--- config.mk ---
export PLATFORM = ihp-sg13g2
export DESIGN_NAME = hazard_ctrl
export DESIGN_NICKNAME = d
export VERILOG_FILES = /design/src/rtl/hazard_ctrl_pkg.sv /design/src/rtl/hc_sat_counter.sv /design/src/rtl/hazard_ctrl.sv
export SDC_FILE = /design/constraint.sdc
export NUM_CORES = 1
export LEC_CHECK = 0
export BUFFER_PORTS_ARGS = -buffer_cell sg13g2_buf_2
export CAP_MARGIN = 0
export CORE_MARGIN = 20
export CORE_UTILIZATION = 50
export DETAILED_ROUTE_END_ITERATION = 8
export MAX_ROUTING_LAYER = Metal4
export PLACE_DENSITY = 0.89
export SLEW_MARGIN = 20
export SYNTH_ARGS = -nofsm -noshare
export SYNTH_HDL_FRONTEND = slang
export SYNTH_SLANG_ARGS = --single-unit
export TNS_END_PERCENT = 5
--- constraint.sdc ---
create_clock -name clk -period 1.33 [get_ports clk]
set_input_delay 0.0665 -clock clk [delete_from_list [all_inputs] [get_ports clk]]
set_output_delay 0.0665 -clock clk [all_outputs]
set_load 0.005 [all_outputs]
--- src/rtl/hazard_ctrl_pkg.sv ---
// Shared types and encodings for the pipeline sequencing controller.
package hazard_ctrl_pkg;

   localparam int REG_IDX_W  = 5;
   localparam int HC_STATE_W = 2;

   typedef enum logic [HC_STATE_W-1:0] {
      HC_INIT      = 2'd0,
      HC_RUN       = 2'd1,
      HC_DMEM_WAIT = 2'd2
   } hc_state_e;

   typedef struct packed {
      logic rf_reset;
      logic if_stall;
      logic id_stall;
      logic id_clr;
      logic ex_clr;
      logic mem_stall;
      logic busy;
   } hc_ctrl_t;

   localparam hc_ctrl_t CTRL_HOLD = '{
      rf_reset: 1'b0, if_stall: 1'b1, id_stall: 1'b1, id_clr: 1'b1,
      ex_clr: 1'b1, mem_stall: 1'b1, busy: 1'b1};

   localparam hc_ctrl_t CTRL_RUN = '{
      rf_reset: 1'b1, if_stall: 1'b0, id_stall: 1'b0, id_clr: 1'b0,
      ex_clr: 1'b0, mem_stall: 1'b0, busy: 1'b0};

   function automatic logic load_use(
      input logic                 ld,
      input logic                 dst_en,
      input logic [REG_IDX_W-1:0] dst,
      input logic                 rs1_en,
      input logic [REG_IDX_W-1:0] rs1,
      input logic                 rs2_en,
      input logic [REG_IDX_W-1:0] rs2
   );
      return ld & dst_en & (dst != '0) &
             ((rs1_en & (rs1 == dst)) | (rs2_en & (rs2 == dst)));
   endfunction

endpackage

--- src/rtl/hc_sat_counter.sv ---
// Performance counter that sticks at all-ones instead of wrapping.
module hc_sat_counter #(
   parameter int CNT_W = 32
) (
   input  logic             clk,
   input  logic             clr,
   input  logic             inc,
   output logic [CNT_W-1:0] count
);

   logic [CNT_W-1:0] r_count;

   always_ff @(posedge clk) begin
      if (clr)
         r_count <= '0;
      else if (inc && (r_count != '1))
         r_count <= r_count + CNT_W'(1);
   end

   assign count = r_count;

endmodule

--- src/rtl/hazard_ctrl.sv ---
// Pipeline sequencing: init hold, load-use stall, branch flush,
// memory-wait freeze, plus stall/flush performance counters.
module hazard_ctrl
   import hazard_ctrl_pkg::*;
#(
   parameter int RST_CYCLES = 4,
   parameter int CNT_W      = 32
) (
   input  logic                 clk,
   input  logic                 clr,
   input  logic [REG_IDX_W-1:0] id_rs1,
   input  logic                 id_rs1_en,
   input  logic [REG_IDX_W-1:0] id_rs2,
   input  logic                 id_rs2_en,
   input  logic [REG_IDX_W-1:0] ex_dest_reg,
   input  logic                 ex_dest_en,
   input  logic                 ex_is_load,
   input  logic                 ex_branch_taken,
   input  logic                 imem_busy,
   input  logic                 dmem_busy,
   output logic                 rf_reset,
   output logic                 if_stall,
   output logic                 id_stall,
   output logic                 id_clr,
   output logic                 ex_clr,
   output logic                 mem_stall,
   output logic                 busy,
   output logic [CNT_W-1:0]     stall_cnt,
   output logic [CNT_W-1:0]     flush_cnt
);

   localparam int CW = $clog2(RST_CYCLES + 1);

   hc_state_e r_state;
   hc_state_e w_next;
   logic [CW-1:0] r_cnt;
   hc_ctrl_t w_ctrl;
   logic w_stall_inc;
   logic w_flush_inc;
   logic w_hazard;

   assign w_hazard = load_use(ex_is_load, ex_dest_en, ex_dest_reg,
                              id_rs1_en, id_rs1, id_rs2_en, id_rs2);

   always_ff @(posedge clk) begin
      if (clr) begin
         r_state <= HC_INIT;
         r_cnt   <= CW'(RST_CYCLES);
      end else begin
         r_state <= w_next;
         if (r_state == HC_INIT)
            r_cnt <= r_cnt - CW'(1);
      end
   end

   always_comb begin
      w_ctrl      = CTRL_RUN;
      w_next      = r_state;
      w_stall_inc = 1'b0;
      w_flush_inc = 1'b0;
      if (clr) begin
         w_ctrl = CTRL_HOLD;
         w_next = HC_INIT;
      end else if (r_state == HC_INIT) begin
         w_ctrl = CTRL_HOLD;
         if (r_cnt == CW'(1))
            w_next = HC_RUN;
      end else begin
         // A finished memory wait falls straight into run rules.
         w_next = HC_RUN;
         if (dmem_busy) begin
            w_ctrl.mem_stall = 1'b1;
            w_ctrl.if_stall  = 1'b1;
            w_ctrl.id_stall  = 1'b1;
            w_next           = HC_DMEM_WAIT;
            w_stall_inc      = 1'b1;
         end else if (ex_branch_taken) begin
            w_ctrl.id_clr = 1'b1;
            w_ctrl.ex_clr = 1'b1;
            w_flush_inc   = 1'b1;
         end else if (w_hazard) begin
            w_ctrl.if_stall = 1'b1;
            w_ctrl.id_stall = 1'b1;
            w_ctrl.ex_clr   = 1'b1;
            w_stall_inc     = 1'b1;
         end else if (imem_busy) begin
            w_ctrl.if_stall = 1'b1;
            w_ctrl.id_clr   = 1'b1;
         end
      end
   end

   assign rf_reset  = w_ctrl.rf_reset;
   assign if_stall  = w_ctrl.if_stall;
   assign id_stall  = w_ctrl.id_stall;
   assign id_clr    = w_ctrl.id_clr;
   assign ex_clr    = w_ctrl.ex_clr;
   assign mem_stall = w_ctrl.mem_stall;
   assign busy      = w_ctrl.busy;

   hc_sat_counter #(.CNT_W(CNT_W)) u_stall_cnt (
      .clk   (clk),
      .clr   (clr),
      .inc   (w_stall_inc),
      .count (stall_cnt)
   );

   hc_sat_counter #(.CNT_W(CNT_W)) u_flush_cnt (
      .clk   (clk),
      .clr   (clr),
      .inc   (w_flush_inc),
      .count (flush_cnt)
   );

endmodule

==> results.toml, run 1 <==
[outcome]
status = "finished, violations left"
violations = "max-fanout violations, negative setup slack"

[timing]
max_slew.worst_pin.slew_ns = 0.230
setup_viol = 54
min_period_ns = 1.44
finClkSkew_ns = 0.00428
drv_fanout = 1
rsz0062_at_grt = "true"
finalWorstSetupSlack_ns = -0.111
hold_viol_final = 0
finalSetupTns_ns = -3.01
final_max_slew_viol_count = 0
fmax_mhz = 694
period_share = 1.08
slew_headroom = 0.908

[clocking]
clock_path_buffers = 2
clk_pin_slew_ns = 0.03
h-tree-depth = 4
cts_tree = "done"
clk_latency_ns = 0.33
cts_root_buf = "buf_4"
clkSinkCount = 69
cts_buffers = 17

[routing]
drt_iter0_markers = 311
metal3_length_microns = 6070
totalWireLength_microns = 17100
wl_metal4_microns = 805
routedLengthmetal2_microns = 10200
postRouteAntennaNets = 0
firstDrtPassIters = 5
vias = 4124
via_per_inst = 5.48
drc = 0
wl_per_cell_microns = 22.8

[floorplanning]
fp.coreArea_sq_um = 14000
die_h_microns = 160
ios = 95
tap_cells = 0
start_util = 0.513
die_w_microns = 160
die-area_sq_um = 25600
rows = 31

[power_and_ir_drop]
p_leak_nw = 311
total_power_mw = 4.69
ir_worst_vdd_mv = 6.44
power_density_nw_per_um2 = 467

[global_route]
gr-usage-all-layers = 0.124
antenna_found_initial = 0
grt_max_degree = 17
grt_pass1_wl_microns = 26300
grt_pass1_vias = 3964
grt_remaining_overflow = 0

[critical_path]
end_kind = "flop"
path_class = "flop to flop"
crit_fanout = 5
cp.arrival_ns = 1.65
worstSetupStartpointType = "flop"
cp.required_ns = 1.54

[layout]
fin_nets = 763
stdcell_count = 752
drive_gt1_frac = 0.231
area_delta_synth_final_pct = 39.7
antenna_cells = 0

[synth]
yosysTopAreaCell = "dfrbpq_1"
ys_top_cells_by_count = "dfrbpq_1 (69), nor2_1 (63), xor2_1 (30)"
ys_seq_elements = 69
avgSynthCellArea_sq_um = 16.4
yosys.cell_count.top_type = "dfrbpq_1"
synthFlopType = "dfrbpq_1"
synth_top_area_share = 0.470
syn-cell-area_sq_um = 7190
synth.area.top_cells = "dfrbpq_1 (47%), nor2_1 (6.4%), xor2_1 (6.1%)"
ys_types = 35
ys_seq_area_frac = 0.470
synth_cells = 439
yosysWarnings = 1

[placed_design]
dp.cells = 703
gp_congestion = 0.648
post-place-ws_ns = -0.126
port-buffer-count = 94
dp_hpwl_microns = 13200

[hold_path]
hp-class = "input port to flop"

[run]
cap_viol_max_count = 0
-- cell families (layout without fill, tap and decap cells) --
family          after synthesis  after routing  synth area share
other cells                   1             69           0.00101
mux                          13             13            0.0328
xor+xnor                     46             46            0.0929
buf+inv                      47            292            0.0505
compound gates               40             40            0.0548
flops                        69             69             0.470
simple gates                223            223             0.298
-- layout by cell type, fill, tap and decap left out, types with 9 or more instances in the layout --
| cell type | Yosys | layout |
|---|---|---|
| nor3_1 | 10 | 9 |
| xnor2_1 | 16 | 16 |
| buf_1 | 15 | 124 |
| a21oi_1 | 17 | 14 |
| nand4_1 | 29 | 29 |
| inv_1 | 21 | 32 |
| dfrbpq_2 | 0 | 11 |
| mux2_1 | 13 | 13 |
| o21ai_1 | 16 | 16 |
| and2_1 | 9 | 9 |
| nand2_1 | 19 | 16 |
| nand3_1 | 27 | 27 |
| buf_2 | 7 | 111 |
| tiehi | 1 | 69 |
| dfrbpq_1 | 69 | 58 |
| buf_8 | 2 | 20 |
| nor2_1 | 63 | 58 |
| nor2b_1 | 18 | 18 |
| xor2_1 | 30 | 30 |
-- area by class of cell --
class | instances | area (sq um)
Sequential cell | 69 | 3400
Timing Repair Buffer | 239 | 2030
Fill cell | 640 | 3960
Multi-Input combinational cell | 322 | 3520
Clock buffer | 21 | 421
Inverter | 21 | 114
Clock inverter | 11 | 59.9
Tie cell | 69 | 501
-- registers in the layout, indices dropped and copies added, names as in the netlist --
| name | count |
|---|---|
| u_flush_cnt.count | 32 |
| u_stall_cnt.count | 32 |
| r_cnt | 3 |
| r_state | 2 |
-- layer usage --
metal / track usage / share of wire
Metal5: - / 0
Metal3: 0.111 / 0.35
Metal4: 0.00301 / 0.047
Metal2: 0.260 / 0.60
-- power breakdown --
group	switching, mW	internal [mW]
logic	0.139	0.0972
registers	0.0174	2.86
clock network	0.617	0.964
total	0.773	3.92
-- worst paths after layout --
| kind | from | depth (start not counted) | slack (ns) | endpoint |
|---|---|---|---|---|
| min reg2reg | u_stall_cnt.count[31]$_SDFFE_PP0P_ | 2 | 0.31 | u_stall_cnt.count[31]$_SDFFE_PP0P_ |
| max reg2reg | u_stall_cnt.count[20]$_SDFFE_PP0P_ | 8 | -0.11 | u_stall_cnt.count[8]$_SDFFE_PP0P_ |
| max | u_stall_cnt.count[20]$_SDFFE_PP0P_ | 8 | -0.11 | u_stall_cnt.count[8]$_SDFFE_PP0P_ |
| min | clr | 3 | 0.02 | r_state[1]$_SDFFE_PP0P_ |
-- worst max-delay path: stages, from the launching register on --
cell,delay [ns]
dfrbpq_2,0.19
nand4_1,0.18
nor4_2,0.24
and3_2,0.24
buf_1,0.10
or4_1,0.13
buf_2,0.11
o21ai_1,0.06
a21oi_1,0.07
-- timing repair --
item / CTS / global route
setup buffers: 11 / 5
hold buffers: 1 / 0
endpoints found under the setup margin: 61 / 64
hold endpoints to repair: 1 / 0
pin swaps: 21 / 20
cloned: 0 / 0
resized for setup: 11 / 23
-- stage by stage --
step | cell area (sq um) | utilization | hold slack, ns
3_5_place_dp | 9320 | 0.666 | 0.309
5_1_grt | 10000 | 0.717 | 0.0139
6_report | 10000 | 0.717 | 0.0211
4_1_cts | 9940 | 0.710 | 0.00964
3_3_place_gp | 9320 | 0.666 | 0.291
2_1_floorplan | 7720 | - | 0.190
No activity file was read; power rests on OpenSTA's default activity.
==> inputs of run 2 (changes only) <==
--- a/config.mk
+++ b/config.mk
@@ -12,6 +12,7 @@
 export DETAILED_ROUTE_END_ITERATION = 8
 export MAX_ROUTING_LAYER = Metal4
 export PLACE_DENSITY = 0.89
+export SKIP_CTS_REPAIR_TIMING = 1
 export SLEW_MARGIN = 20
 export SYNTH_ARGS = -nofsm -noshare
 export SYNTH_HDL_FRONTEND = slang
==> results.toml, run 2 (same netlist as run 1, synthesis figures left out) <==
[outcome]
status = "finished, violations left"
violations = "max-fanout violations, negative setup slack"

[timing]
rsz0062_at_grt = "true"
max_slew.worst_pin.slew_ns = 0.229
finalSetupTns_ns = -2.11
final_max_slew_viol_count = 0
drv_fanout = 1
finalWorstSetupSlack_ns = -0.113
hold_viol_final = 0
finClkSkew_ns = 0.00423
fmax_mhz = 693
setup_viol = 38
min_period_ns = 1.44
period_share = 1.08
hold_ws_ns = 0.0195
slew_headroom = 0.909

[layout]
utilization = 0.708
fin_nets = 753
area_delta_synth_final_pct = 37.9
final_common_cell = "buf_1"
stdcell_count = 742
nFillCells = 656
final_cell_area_sq_um = 9910
drive_gt1_frac = 0.220
layout.cells.most_common_list = "buf_1 (116), buf_2 (109), tiehi (69), dfrbpq_1 (61), nor2_1 (60)"
antenna_cells = 0

[critical_path]
cp_slowest_stage_delay_ns = 0.24
cp_slowest_cell = "and4_1"
crit_chain = "nand4_1 -> nor4_2 -> and4_1 -> buf_1 -> nand2_2 -> a221oi_1 -> nor2_1"
crit_fanout = 4
cp.required_ns = 1.54
cp.arrival_ns = 1.66
critPathTopFamily = "simple AND/OR/NAND/NOR gates"
end_kind = "flop"
path_class = "flop to flop"
worstSetupStartpointType = "flop"
path_buf_inv = 1

[clocking]
clk_latency_ns = 0.33
clkSinkCount = 69
cts_buffers = 17
cts_root_buf = "buf_4"
cts_tree = "done"
h-tree-depth = 4
clk_pin_slew_ns = 0.03
clock_path_buffers = 2

[global_route]
grt_pass1_wl_microns = 25400
grt_remaining_overflow = 0
grt_pass1_vias = 3869
antenna_found_initial = 0
gr-usage-all-layers = 0.119
grt_max_degree = 17

[floorplanning]
tap_cells = 0
die_w_microns = 160
fp.coreArea_sq_um = 14000
die-area_sq_um = 25600
ios = 95
die_h_microns = 160
rows = 31
start_util = 0.513

[routing]
postRouteAntennaNets = 0
metal3_length_microns = 5900
wl_metal4_microns = 635
drt_iter0_markers = 224
drc = 0
firstDrtPassIters = 4
wl_per_cell_microns = 22.1
vias = 4035
routedLengthmetal2_microns = 9860
totalWireLength_microns = 16400
via_per_inst = 5.44

[placed_design]
dp.cells = 703
dp_hpwl_microns = 13200
gp_congestion = 0.648
port-buffer-count = 94
placed_cell_area_sq_um = 9320

[power_and_ir_drop]
power_density_nw_per_um2 = 473
p_leak_nw = 318
ir_worst_vdd_mv = 12.0

[run]
cap_viol_max_count = 0

[hold_path]
hp-class = "input port to flop"
==> run 2: area by class of cell <==
class / count / area (sq um) / area share
Inverter: 21 / 114 / 0.0115
Tie cell: 69 / 501 / 0.0505
Clock inverter: 11 / 59.9 / 0.00604
Timing Repair Buffer: 229 / 1930 / 0.195
Multi-Input combinational cell: 322 / 3490 / 0.352
Clock buffer: 21 / 421 / 0.0425
Sequential cell: 69 / 3390 / 0.342
==> run 2: stage by stage <==
stage / total power [mW] / setup WS [ns]
2_1_floorplan: 3.04 / -0.0211
3_3_place_gp: 3.12 / -0.0437
3_5_place_dp: 3.13 / -0.126
4_1_cts: 4.71 / -0.143
5_1_grt: 4.83 / -0.171
6_report: 4.69 / -0.113
==> run 2: final timing paths <==
path	from	to	slack (ns)	depth (start not counted)
min	clr	r_state[1]$_SDFFE_PP0P_	0.02	3
max reg2reg	u_flush_cnt.count[2]$_SDFFE_PP0P_	u_flush_cnt.count[28]$_SDFFE_PP0P_	-0.11	7
max	u_flush_cnt.count[2]$_SDFFE_PP0P_	u_flush_cnt.count[28]$_SDFFE_PP0P_	-0.11	7
min reg2reg	u_stall_cnt.count[31]$_SDFFE_PP0P_	u_stall_cnt.count[31]$_SDFFE_PP0P_	0.31	2
==> run 2: worst register-to-register path: stages, from the launching register on <==
cell	delay (ns)
dfrbpq_1	0.20
nand4_1	0.19
nor4_2	0.21
and4_1	0.24
buf_1	0.13
nand2_2	0.09
a221oi_1	0.21
nor2_1	0.06
==> run 2: per-layer routing <==
metal	global-route usage	vias to the layer above	share of wire
Metal1	-	2110	-
Metal2	0.246	1797	0.60
Metal3	0.111	128	0.36
Metal4	0.00213	0	0.039
Metal5	-	-	0
==> run 2: power breakdown <==
part           internal [mW]  switching [mW]
clock network          0.964           0.615
registers               2.86          0.0172
logic                 0.0971           0.138
total                   3.92           0.770
==> inputs of run 3 (changes only) <==
--- a/config.mk
+++ b/config.mk
@@ -7,11 +7,14 @@
 export LEC_CHECK = 0
 export BUFFER_PORTS_ARGS = -buffer_cell sg13g2_buf_2
 export CAP_MARGIN = 0
+export CELL_PAD_IN_SITES_DETAIL_PLACEMENT = 1
+export CELL_PAD_IN_SITES_GLOBAL_PLACEMENT = 2
 export CORE_MARGIN = 20
-export CORE_UTILIZATION = 50
+export CORE_UTILIZATION = 36
 export DETAILED_ROUTE_END_ITERATION = 8
+export GPL_TIMING_DRIVEN = 0
 export MAX_ROUTING_LAYER = Metal4
-export PLACE_DENSITY = 0.89
+export PLACE_DENSITY = 0.93
 export SKIP_CTS_REPAIR_TIMING = 1
 export SLEW_MARGIN = 20
 export SYNTH_ARGS = -nofsm -noshare
==> constraint.sdc (replaced) <==
create_clock -name clk -period 1.4 [get_ports clk]
set_input_delay 0.07 -clock clk [delete_from_list [all_inputs] [get_ports clk]]
set_output_delay 0.07 -clock clk [all_outputs]
set_load 0.005 [all_outputs]
==> results.toml, run 3 (same netlist as run 1, synthesis figures left out) <==
[routing]
totalWireLength_microns = 18000
drc = 0
postRouteAntennaNets = 0
drt_iter0_markers = 194
vias = 3760
firstDrtPassIters = 4
via_per_inst = 5.48
wl_per_cell_microns = 26.3

[critical_path]
crit_start = "u_flush_cnt.count[0]$_SDFFE_PP0P_"
ff2ff_path_depth = 7
cp.arrival_ns = 1.68
path_class = "flop to flop"
end_kind = "flop"
r2r_setup_slack_ns = -0.10
crit_fanout = 8
cp.required_ns = 1.58
critPathCapture = "u_flush_cnt.count[30]$_SDFFE_PP0P_"
r2r_end = "u_flush_cnt.count[30]$_SDFFE_PP0P_"
worstSetupStartpointType = "flop"
r2r-start = "u_flush_cnt.count[0]$_SDFFE_PP0P_"

[power_and_ir_drop]
seqPwrFrac = 0.505
clockPowerShare = 0.454
power_density_nw_per_um2 = 545
switching_share = 0.163
switchingPower_uw = 885
pwr-share-comb = 0.041
ir_worst_vdd_mv = 15.3
p_int_mw = 4.54
total_power_mw = 5.43
p_leak_nw = 564

[floorplanning]
ios = 95
rows = 36
start_util = 0.374
die_h_microns = 181
tap_cells = 0
die_w_microns = 181
die-area_sq_um = 32900
fp.coreArea_sq_um = 19200

[run]
cap_viol_max_count = 0

[clocking]
cts_buffers = 17
h-tree-depth = 4
clk_pin_slew_ns = 0.03
clkSinkCount = 69
cts_root_buf = "buf_8"
clock_path_buffers = 2
cts_tree = "done"
clk_latency_ns = 0.29

[timing]
final_max_slew_viol_count = 0
min_period_ns = 1.50
max_slew.worst_pin.slew_ns = 0.247
hold_viol_final = 0
fmax_mhz = 666
drv_fanout = 1
slew_headroom = 0.901
finalSetupTns_ns = -2.22
period_share = 1.07
finClkSkew_ns = 0.00889
finalWorstSetupSlack_ns = -0.102
setup_viol = 48
rsz0062_at_grt = "true"

[global_route]
grt_pass1_wl_microns = 26700
grt_max_degree = 17
gr-usage-all-layers = 0.0982
grt_pass1_vias = 3860
grt_remaining_overflow = 0
antenna_found_initial = 0

[outcome]
violations = "max-fanout violations, negative setup slack"
status = "finished, violations left"

[placed_design]
gp_congestion = 0.635
port-buffer-count = 93
dp_hpwl_microns = 13500

[layout]
area_delta_synth_final_pct = 38.5
layout.cells.most_common_list = "buf_2 (104), tiehi (69), buf_1 (65), nor2_1 (60), dfrbpq_1 (44)"
fin_nets = 701
drive_gt1_frac = 0.261
final_common_cell = "buf_2"
antenna_cells = 0

[hold_path]
hp-class = "input port to flop"
-- run 3: cell types whose count changed in the layout (fill, tap and decap cells not counted), moves of 3 or more --
cell      delta
buf_8        -9
nor3_1       -3
dfrbpq_1    -17
nor3_2       +3
buf_4        -6
buf_16      +16
dfrbpq_2    +17
buf_1       -51
buf_2        -5
-- run 3: layout make-up --
type	count	area, sq um
multi-input cells	322	3520
repair buffers	156	1380
flip-flops and latches	69	3430
clock buffers	17	749
inverters	21	114
fillers	1333	9240
clock inverters	11	59.9
tie cells	69	501
plain buffers	21	218
-- run 3: worst max-delay path: stages (launching register included) --
cell,delay (ns)
dfrbpq_2,0.22
nand4_1,0.18
nor4_2,0.25
and4_2,0.26
buf_8,0.09
and4_2,0.21
nand3b_1,0.09
nor2b_1,0.09
-- run 3: worst min-delay path by stage --
stage	from	endpoint	slack [ns]	depth (start not counted)
CTS	dmem_busy	r_state[0]$_SDFFE_PP0P_	-0.001	4
global route	dmem_busy	r_state[0]$_SDFFE_PP0P_	0.01	4
floorplan	dmem_busy	r_state[0]$_SDFFE_PP0P_	0.19	3
detailed placement	u_stall_cnt.count[31]$_SDFFE_PP0P_	u_stall_cnt.count[31]$_SDFFE_PP0P_	0.29	2
global placement	u_stall_cnt.count[31]$_SDFFE_PP0P_	u_stall_cnt.count[31]$_SDFFE_PP0P_	0.28	2
finish	dmem_busy	r_state[0]$_SDFFE_PP0P_	0.01	4
-- run 3: per-stage QoR --
stage | setup slack [ns] | hold WS, ns | utilization | instances | cell area (sq um)
finish | -0.102 | 0.0104 | 0.519 | 686 | 9960
global route | -0.224 | 0.0123 | 0.519 | 686 | 9960
CTS | -0.412 | -0.00114 | 0.492 | 642 | 9450
detailed placement | -0.397 | 0.289 | 0.450 | 614 | 8640
global placement | -0.187 | 0.285 | 0.445 | 600 | 8540
floorplan | 0.00428 | 0.193 | - | 507 | 7690
-- run 3: power by group through the flow --
stage,sequential (mW),clock [mW],combinational (mW)
after floorplan,2.76,0,0.134
after global placement,2.76,0,0.199
after detailed placement,2.76,0,0.216
after CTS,2.74,2.52,0.217
after global routing,2.74,2.59,0.252
final,2.74,2.46,0.222
-- run 3: routing by layer --
| metal | up-vias | GRT usage | wire (microns) |
|---|---|---|---|
| Metal5 | - | - | 0 |
| Metal1 | 1995 | - | - |
| Metal2 | 1714 | 0.191 | 10900 |
| Metal4 | 0 | 0 | 227 |
| Metal3 | 51 | 0.102 | 6940 |
